$ cat config.mk
export PLATFORM = asap7
export DESIGN_NAME = oport_credit_buffer
export DESIGN_NICKNAME = d
export VERILOG_FILES = /design/src/rtl/oport_credit_buffer_pkg.sv /design/src/rtl/oport_buf_mem.sv /design/src/rtl/oport_credit_buffer.sv
export SDC_FILE = /design/constraint.sdc
export NUM_CORES = 1
export LEC_CHECK = 0
export ABC_AREA = 1
export BUFFER_PORTS_ARGS = -buffer_cell BUFx2_ASAP7_75t_R
export CORE_UTILIZATION = 55
export CORNER = BC
export DETAILED_ROUTE_END_ITERATION = 16
export GPL_TIMING_DRIVEN = 0
export PLACE_DENSITY = 0.73
export SYNTH_ARGS = -nofsm -noshare
export SYNTH_HDL_FRONTEND = slang
export SYNTH_SLANG_ARGS = --single-unit
$ cat constraint.sdc
# times in ps, capacitances in fF
create_clock -name clk -period 210 [get_ports clk]
set_input_delay 42 -clock clk [delete_from_list [all_inputs] [get_ports clk]]
set_output_delay 42 -clock clk [all_outputs]
set_load 1 [all_outputs]
$ cat src/rtl/oport_credit_buffer_pkg.sv
// Shared configuration for the DySER output-port credit buffer.
// Datapath width, default depth and the credit held upstream out of reset.
package oport_credit_buffer_pkg;

  localparam int PATH_WIDTH = 16;
  localparam int OPORT_DEPTH = 4;
  localparam logic OPORT_CREDIT_INIT = 1'b1;

  typedef logic [PATH_WIDTH-1:0] path_t;

endpackage

$ cat src/rtl/oport_buf_mem.sv
// DEPTH x PATH_WIDTH register file: one synchronous write port, one
// asynchronous read port so the head entry is visible in the same cycle.
module oport_buf_mem
  import oport_credit_buffer_pkg::*;
#(
  parameter int DEPTH = OPORT_DEPTH,
  parameter int AW    = 2
) (
  input  logic          clk,
  input  logic          i_we,
  input  logic [AW-1:0] i_waddr,
  input  path_t         i_wdata,
  input  logic [AW-1:0] i_raddr,
  output path_t         o_rdata
);

  // Contents are never reset; occupancy tracking makes stale entries invisible.
  path_t r_mem [DEPTH];

  always_ff @(posedge clk) begin
    if (i_we) r_mem[i_waddr] <= i_wdata;
  end

  assign o_rdata = r_mem[i_raddr];

endmodule

$ cat src/rtl/oport_credit_buffer.sv
// Credit-based receive buffer between a fabric ff_stage and the processor
// output interface; grants one credit at a time while buffer space remains.
module oport_credit_buffer
  import oport_credit_buffer_pkg::*;
#(
  parameter int ID    = 0,
  parameter int DEPTH = OPORT_DEPTH,
  parameter int AW    = 2
) (
  input  logic          clk,
  input  logic          rst_n,
  input  logic          i_valid_in,
  input  path_t         i_data_in,
  output logic          o_credit_out,
  output logic          o_out_valid,
  output path_t         o_out_data,
  input  logic          i_out_ready,
  output logic [AW:0]   o_level,
  output logic          o_proto_err
);

  logic [AW:0]   r_count;
  logic [AW-1:0] r_wr_ptr;
  logic [AW-1:0] r_rd_ptr;
  logic          r_outstanding;
  logic          r_credit;
  logic          r_proto_err;

  logic          w_accept;
  logic          w_pop;
  logic [AW:0]   w_count_next;
  logic          w_o_after;
  logic          w_issue;
  logic          w_unused_id;

  assign w_unused_id = ^ID;

  assign o_out_valid  = (r_count != '0);
  assign w_accept     = i_valid_in & r_outstanding;
  assign w_pop        = o_out_valid & i_out_ready;
  assign w_count_next = r_count + (AW+1)'(w_accept) - (AW+1)'(w_pop);

  // A new credit is only granted once the previous one has been spent and the
  // slot it would reserve actually exists after this cycle's traffic.
  assign w_o_after = r_outstanding & ~w_accept;
  assign w_issue   = ~w_o_after & (w_count_next < (AW+1)'(DEPTH));

  always_ff @(posedge clk or negedge rst_n) begin
    if (!rst_n) begin
      r_count       <= '0;
      r_wr_ptr      <= '0;
      r_rd_ptr      <= '0;
      r_outstanding <= OPORT_CREDIT_INIT;
      r_credit      <= 1'b0;
      r_proto_err   <= 1'b0;
    end else begin
      r_count       <= w_count_next;
      r_credit      <= w_issue;
      r_outstanding <= w_o_after | w_issue;
      if (w_accept) r_wr_ptr <= r_wr_ptr + 1'b1;
      if (w_pop)    r_rd_ptr <= r_rd_ptr + 1'b1;
      // A beat with no credit outstanding is dropped and flagged until reset.
      if (i_valid_in & ~r_outstanding) r_proto_err <= 1'b1;
    end
  end

  oport_buf_mem #(
    .DEPTH (DEPTH),
    .AW    (AW)
  ) u_mem (
    .clk     (clk),
    .i_we    (w_accept),
    .i_waddr (r_wr_ptr),
    .i_wdata (i_data_in),
    .i_raddr (r_rd_ptr),
    .o_rdata (o_out_data)
  );

  assign o_credit_out = r_credit;
  assign o_level      = r_count;
  assign o_proto_err  = r_proto_err;

endmodule

---- Word-level counts from Yosys, hierarchy flattened ----
Memory sizes are Yosys's and may differ from the RTL's.
Cells that the tools add are included.
storage, ports and cells
  flip-flop bits (word level) ............. 10
  RAM bits ................................ 64
  bits of input ports ..................... 20
  word-level logic and storage cells ...... 24
  memories ................................ 1
operators by class
  add/subtract/negate cells ............... 4
  magnitude comparators ................... 1
  multiplexer cells ....................... 2
  bitwise operators ....................... 9
  reduce and logical (&&, ||, !) cells .... 1
memories
  memory       words  width  read ports  clocked after memory_dff  write ports  line                 RTL
  u_mem.r_mem  4      16     1           0                         1            oport_buf_mem.sv:18  path_t r_mem [DEPTH];
operators by type and width
  kind                   count
  $and A1 B1 Y1          5
  $add A2 B1 Y2 const B  2
  $add A3 B1 Y3          1
  $lt A3 B3 Y1 const B   1
  $not A1 Y1             3
  $reduce_bool A3 Y1     1
  $sub A3 B1 Y3          1
  $mux W1                2
  $or A1 B1 Y1           1

---- Longest topological paths before layout ----
Gate-level depths: netlist of run 1.
  word-level depth ........................ 6
  depth in mapped cells ................... 8

---- Hierarchy ----
A second synthesis of run 1 with hierarchy kept.
unflattened totals
  cell total of the unflattened synthesis .. 507
  area, all modules ....................... 64.648 µm²
by module, submodules not included
  module               times used  cells an instance  area an instance (µm²)
  oport_buf_mem        1           459                56.716
  oport_credit_buffer  1           48                 7.932

---- Worst setup path before layout of run 1 ----
Ideal clock, no wire load.
  path kind ............................... reg-to-reg
  start point ............................. register r_outstanding
  end point ............................... register r_credit, in the netlist o_credit_out
  library setup time ...................... 15.1 ps
  data arrival time ....................... 179.7 ps
  data required time ...................... 194.9 ps
  path slack .............................. 15.3 ps
  stages on the path, launching flop included .. 9
  buffers on the path ..................... 0
  clock period less this slack ............ 194.7 ps
  cell sequence ........................... DFFASRHQNx1 -> INVx4 -> NAND2x2 -> INVx1 -> NOR2x1 -> OA21x2 -> FAx1 -> XOR2x2 -> AOI21x1
between the ends
  cells in the longest elaborated chain, start to end .. 5
RTL lines
  what                      line                       RTL
  start: declaration        oport_credit_buffer.sv:25  logic r_outstanding;
  start signal: assignment  oport_credit_buffer.sv:59  r_outstanding <= w_o_after | w_issue;
  $and A1 B1 Y1             oport_credit_buffer.sv:39  assign w_accept = i_valid_in & r_outstanding;
  $add A3 B1 Y3             oport_credit_buffer.sv:41  assign w_count_next = r_count + (AW+1)'(w_accept) - (AW+1)'(w_pop);
  $sub A3 B1 Y3             oport_credit_buffer.sv:41
  net w_count_next[2]       oport_credit_buffer.sv:31  logic [AW:0] w_count_next;
  $lt A3 B3 Y1              oport_credit_buffer.sv:46  assign w_issue = ~w_o_after & (w_count_next < (AW+1)'(DEPTH));
  $and A1 B1 Y1             oport_credit_buffer.sv:46
  net w_issue               oport_credit_buffer.sv:33  logic w_issue;
  end signal: assignment    oport_credit_buffer.sv:58  r_credit <= w_issue;
  end: declaration          oport_credit_buffer.sv:26  logic r_credit;
The timed path passes the listed nets, and every way through them passes these cells.
A chain may end at the register's enable or synchronous reset.

---- Final worst setup path of run 1 ----
  start point ............................. register r_rd_ptr[1]
  end point ............................... output o_out_data[2]
between the ends
  cells in the longest elaborated chain, start to end .. 1
RTL lines
  what                      line                       RTL
  start: declaration        oport_credit_buffer.sv:24  logic [AW-1:0] r_rd_ptr;
  start signal: assignment  oport_credit_buffer.sv:61  if (w_pop) r_rd_ptr <= r_rd_ptr + 1'b1;
  $mem_v2 Z4 W16            --
  end: declaration          oport_credit_buffer.sv:16  output path_t o_out_data,
No other way between the ends.

==> flow_summary.toml, run 1 <==
[worst_setup_path]
path_cells = "BUFx3, BUFx6f, AO21x1, AO21x1, NAND2x1, BUFx3"
path_class = "reg2out"
start_kind = "flop"
regToRegSetupSlack_ps = 7
critPathArrivalTime_ps = 191
cp_num_buf_inv = 3
cp_max_fo = 5
crit_family = "buffers and inverters"
crit_cells = 6
slowest_stage = "DFFASRHQNx1"
crit_start = "r_rd_ptr[1]"
r2r_end = "o_credit_out"
rr_startpoint = "r_outstanding"
endpoint = "o_out_data[2]"
critPathRequiredTime_ps = 168
r2r_cells = 8
max_stage_delay_ps = 51
endpoint_kind = "primary output"

[timing]
setup_slack_ps = -23.2
max_freq_mhz = 4290
period_share_pct = 111
period_minus_slack_ps = 233
setup_viol = 16
relSlewSlack_pct = 84.4
clock_skew_ps = 5.32
final-hold-violation-count = 0
whs_ps = 9.30
worst_pin_slew_ps = 50.0
drv_slew = 0
fin_setup_tns_ps = -342
rsz0062_at_grt = "yes"

[floorplanning]
initial_core_util_pct = 56.9
rows = 34
coreArea_um2 = 85.8
fp.dieW_um = 11.4
ios = 42
die_h_um = 11.4
die-area_um2 = 130

[clock_tree]
ctsRootBufferMaster = "BUFx2"
clock_latency_ps = 48
cts_max_path_buffers = 2
cts_tree = "built"
cts_sinks = 74
clk_pin_slew_ps = 28
htreeDepth = 3
cts_buffers = 9

[routing]
drt-total-wl_um = 950
drtIter0Drc = 45
wl_per_cell_um = 1.92
final_antenna_net_count = 0
first_pass_iters = 3
drc = 0
via_per_inst = 6.60
vias = 3273

[cells_and_area]
regArea_um2 = 22.5
postLayoutCoreUtil_pct = 67.8
syn2layout_area_growth_pct = 19.2
layout.nets = 445
final_area_um2 = 58.1
antenna_cells = 0
nFillCells = 481
drive_gt1_share_pct = 32.9
multi_input_area_um2 = 23.2

[hold_path]
min_path_type = "in2reg"

[global_route]
grt_max_degree = 12
grt_use_total_pct = 9.15
grt_pass1_vias = 3154
grt_most_used_layer = "M2"
grt_use_m4_pct = 2.95
grt_use_m2_pct = 21.2
grt_pass1_wl_mm = 1.53
grtUsagem3_pct = 17.7
grt.overflow.total = 0

[logic_synthesis]
ys_ff_latch = 74
syn_area_um2 = 48.8
postSynthCellCount = 347
ys_warn_count = 1
seq_area_frac_synth_pct = 46.0
syn_area_per_cell_um2 = 0.141
yosysUniqueCellTypes = 22

[place]
gp_congestion = 0.545
dpl_cell_area_um2 = 54.1
port_buffers = 41
dpl.hpwl_um = 645

[pwr]
power_mw = 3.14
power_leakage_nw = 34.1
vdd_drop_max_v = 0.0137
powerDensity_mw_per_mm2 = 54100

[run]
maxCapViolCount = 0

[outcome]
failed_checks = "negative setup slack"
outcome = "finished, violations left"
-- routing by layer --
| layer | wire length, um | share of wire, % |
|---|---|---|
| M7 | 0 | 0 |
| M6 | 0 | 0 |
| M5 | 34 | 3.6 |
| M4 | 80 | 8.4 |
| M3 | 449 | 47 |
| M2 | 384 | 40 |
-- Yosys cell counts, drive strengths merged --
| cell | count | share of area, % |
|---|---|---|
| NAND3 | 3 | 0.99 |
| NOR2 | 35 | 6.4 |
| NAND2 | 54 | 10 |
| AOI21 | 34 | 8.1 |
| BUF | 23 | 4.9 |
| TIEHI | 1 | 0.090 |
| AO21 | 65 | 12 |
| INV | 13 | 1.3 |
| OAI21 | 3 | 0.72 |
| OA21 | 33 | 6.9 |
| OR4 | 2 | 0.42 |
| FA | 1 | 0.42 |
| XOR2 | 6 | 2.0 |
| DFFHQN | 64 | 38 |
| DFFASRHQN | 10 | 7.8 |
-- tightest hold or removal path, cell delays in order --
cell and delay (ps):
BUFx2 14, NOR2x1 9, AOI21x1 6
-- cells in the final DEF, fill, tap and decap left out, drive strengths merged --
master,n
AOI21,34
XOR2,6
NAND2,54
NAND3,3
DFFASRHQN,10
FA,1
OAI21,3
DFFHQN,64
AO21,65
INV,14
OR4,2
OA21,33
BUF,94
TIEHI,10
NOR2,35
-- worst min-delay path by stage --
| stage | from | endpoint | cells after the start | slack, ps |
|---|---|---|---|---|
| detailed placement | u_mem.r_mem[0][2] | u_mem.r_mem[0][2] | 1 | 35 |
| floorplan | rst_n | r_outstanding | 0 | 16 |
| CTS | rst_n | o_level[1] | 2 | 3 |
| global route | i_data_in[8] | u_mem.r_mem[2][8] | 3 | 7 |
| finish | i_data_in[8] | u_mem.r_mem[2][8] | 3 | 9 |
| global placement | u_mem.r_mem[0][6] | u_mem.r_mem[0][6] | 1 | 35 |
-- logic make-up after synthesis --
logic type	synth area share [%]
flip-flops	46.0
AO/OA/AOI/OAI	27.4
XOR/XNOR	1.97
other	0.0897
buffers and inverters	6.22
adder cells (fa/ha/maj)	0.419
AND/OR/NAND/NOR	17.8
-- state kept, by name (all words and copies together) (netlist names) --
| name | count |
|---|---|
| o_level | 3 |
| r_outstanding | 1 |
| r_wr_ptr | 2 |
| r_rd_ptr | 2 |
| o_credit_out | 1 |
| u_mem.r_mem | 64 |
| o_proto_err | 1 |
-- area by class of cell --
type | instances | area share, %
multi-input cells | 236 | 40.0
tie cells | 10 | 0.752
clock inverters | 1 | 0.0752
flip-flops and latches | 74 | 38.6
repair buffers | 57 | 8.13
well taps | 68 | 3.41
inverters | 13 | 1.23
plain buffers | 23 | 4.94
clock buffers | 14 | 2.86
-- stage by stage --
stage                     std cells  setup WS [ps]
after CTS                       489          -21.6
after floorplan                 356           15.3
after detailed placement        465           3.34
after global routing            496          -29.4
after global placement          465           4.88
final                           496          -23.2
-- repair_timing --
action                     CTS  global route
hold endpoints to repair    10             6
hold buffers                 1             2
setup endpoints to repair   16            18
cloned                       2             0
gates resized for setup     46             0
setup buffers                6             5
pin swaps                   14             0
-- where the power goes --
| group | switching [mW] | total [mW] | leakage, nW | internal (mW) |
|---|---|---|---|---|
| Clock | 0.183 | 0.375 | 1.36 | 0.192 |
| Combinational | 0.708 | 1.59 | 22.5 | 0.885 |
| Sequential | 0.196 | 1.18 | 10.2 | 0.979 |
| Total | 1.09 | 3.14 | 34.1 | 2.06 |
Power figures use the tool's default switching activity.
==> run 2: changes to the inputs <==
--- a/config.mk
+++ b/config.mk
@@ -7,6 +7,7 @@
 export LEC_CHECK = 0
 export ABC_AREA = 1
 export BUFFER_PORTS_ARGS = -buffer_cell BUFx2_ASAP7_75t_R
+export CORE_ASPECT_RATIO = 0.8
 export CORE_UTILIZATION = 55
 export CORNER = BC
 export DETAILED_ROUTE_END_ITERATION = 16
==> flow_summary.toml, run 2 (same netlist as run 1, synthesis figures left out) <==
[outcome]
outcome = "finished, violations left"
failed_checks = "negative setup slack"

[timing]
worst_pin_slew_ps = 50.8
rsz0062_at_grt = "yes"
relSlewSlack_pct = 84.1
setup_slack_ps = -25.9
whs_ps = 9.55
max_freq_mhz = 4240
period_share_pct = 112
final-hold-violation-count = 0
drv_slew = 0
period_minus_slack_ps = 236
setup_viol = 16
clock_skew_ps = 4.44

[worst_setup_path]
start_kind = "flop"
regToRegSetupSlack_ps = 8
critPathArrivalTime_ps = 194
critPathRequiredTime_ps = 168
cp_max_fo = 5
endpoint_kind = "primary output"
path_class = "reg2out"

[pwr]
vdd_drop_max_v = 0.0208
power_mw = 3.10
powerDensity_mw_per_mm2 = 54000
power_leakage_nw = 33.6

[place]
pre_cts_ws_ps = 3.65
gp_congestion = 0.533
port_buffers = 41
place_inst = 457
dpl.hpwl_um = 640

[floorplanning]
die_h_um = 10.4
coreArea_um2 = 84.9
ios = 42
fp.dieW_um = 12.5
initial_core_util_pct = 57.5
rows = 30
die-area_um2 = 131

[global_route]
grt_pass1_wl_mm = 1.48
grt_pass1_vias = 3070
grt.overflow.total = 0
grt_use_total_pct = 9.11
grt_max_degree = 13

[routing]
drtIter0Drc = 35
m4_length_um = 95
drt-total-wl_um = 932
wl_m2_um = 385
wl_m3_um = 425
final_antenna_net_count = 0
wl_per_cell_um = 1.93
drc = 0
first_pass_iters = 4
vias = 3249
via_per_inst = 6.71

[clock_tree]
clk_pin_slew_ps = 28
cts_tree = "built"
cts_max_path_buffers = 2
htreeDepth = 3
clock_latency_ps = 47
cts_sinks = 74
ctsRootBufferMaster = "BUFx2"
cts_buffers = 9

[cells_and_area]
layout.nets = 440
nFillCells = 479
syn2layout_area_growth_pct = 17.6
largest_reg_flops = 64
final_cells = 484
antenna_cells = 0
largest_register = "u_mem.r_mem"
regArea_um2 = 22.5
postLayoutCoreUtil_pct = 67.6
drive_gt1_share_pct = 32.5
multi_input_area_um2 = 23.2
final_common_cell = "AO21x1"
mostFrequentLayoutCells = "AO21x1, DFFHQNx1, NAND2x1"

[hold_path]
min_path_type = "in2reg"

[run]
maxCapViolCount = 0
## run 2: per-stage QoR
stage | setup TNS, ps | cell area [um2]
floorplan | 0 | 49.2
global placement | 0 | 53.9
detailed placement | 0 | 53.9
CTS | -388 | 57.0
global route | -515 | 57.4
finish | -394 | 57.4
## run 2: final cells by class
type                            instances  area share [%]
Multi-Input combinational cell        236            40.5
Sequential cell                        74            39.1
Timing Repair Buffer                   52            7.42
Buffer                                 23            4.90
Tap cell                               60            3.05
Clock buffer                           13            2.64
Inverter                               13            1.19
Tie cell                               10           0.762
Clock inverter                          3           0.381
## run 2: worst paths after layout
| path | startpoint | to | depth (start not counted) |
|---|---|---|---|
| worst min register to register | u_mem.r_mem[0][15] | u_mem.r_mem[0][15] | 1 |
| max in group asynchronous | rst_n | r_outstanding | 3 |
| min in group asynchronous | rst_n | o_level[2] | 3 |
| worst max register to register | o_level[0] | o_credit_out | 7 |
| worst max-delay path | r_rd_ptr[1] | o_out_data[11] | 6 |
| worst min-delay path | i_data_in[12] | u_mem.r_mem[2][12] | 3 |
## run 2: worst max-delay path, cell delays in order (launching register included)
cell	delay, ps
DFFASRHQNx1	51
BUFx3	23
BUFx3	16
AO21x1	15
AO21x1	18
NAND2x1	9
BUFx3	13
## run 2: power by group
part,total (mW),switching [mW],internal (mW)
Clock,0.370,0.192,0.178
Combinational,1.56,0.699,0.857
Sequential,1.18,0.196,0.980
Total,3.10,1.09,2.01
## run 2: routing by layer
| metal | global-route usage [%] | share of wire, % | up-vias |
|---|---|---|---|
| M1 | - | - | 1281 |
| M2 | 22.6 | 41 | 1760 |
| M3 | 16.7 | 46 | 179 |
| M4 | 3.07 | 10 | 29 |
| M5 | 2.40 | 2.7 | 0 |
| M6 | 0 | 0 | 0 |
| M7 | 0 | 0 | - |
## run 2: what timing repair did
item	CTS	global route
pin swaps	16	1
hold endpoints to repair	10	6
hold buffers	1	2
cloned	1	0
setup buffers	5	2
gates resized for setup	38	1
endpoints found under the setup margin	16	17
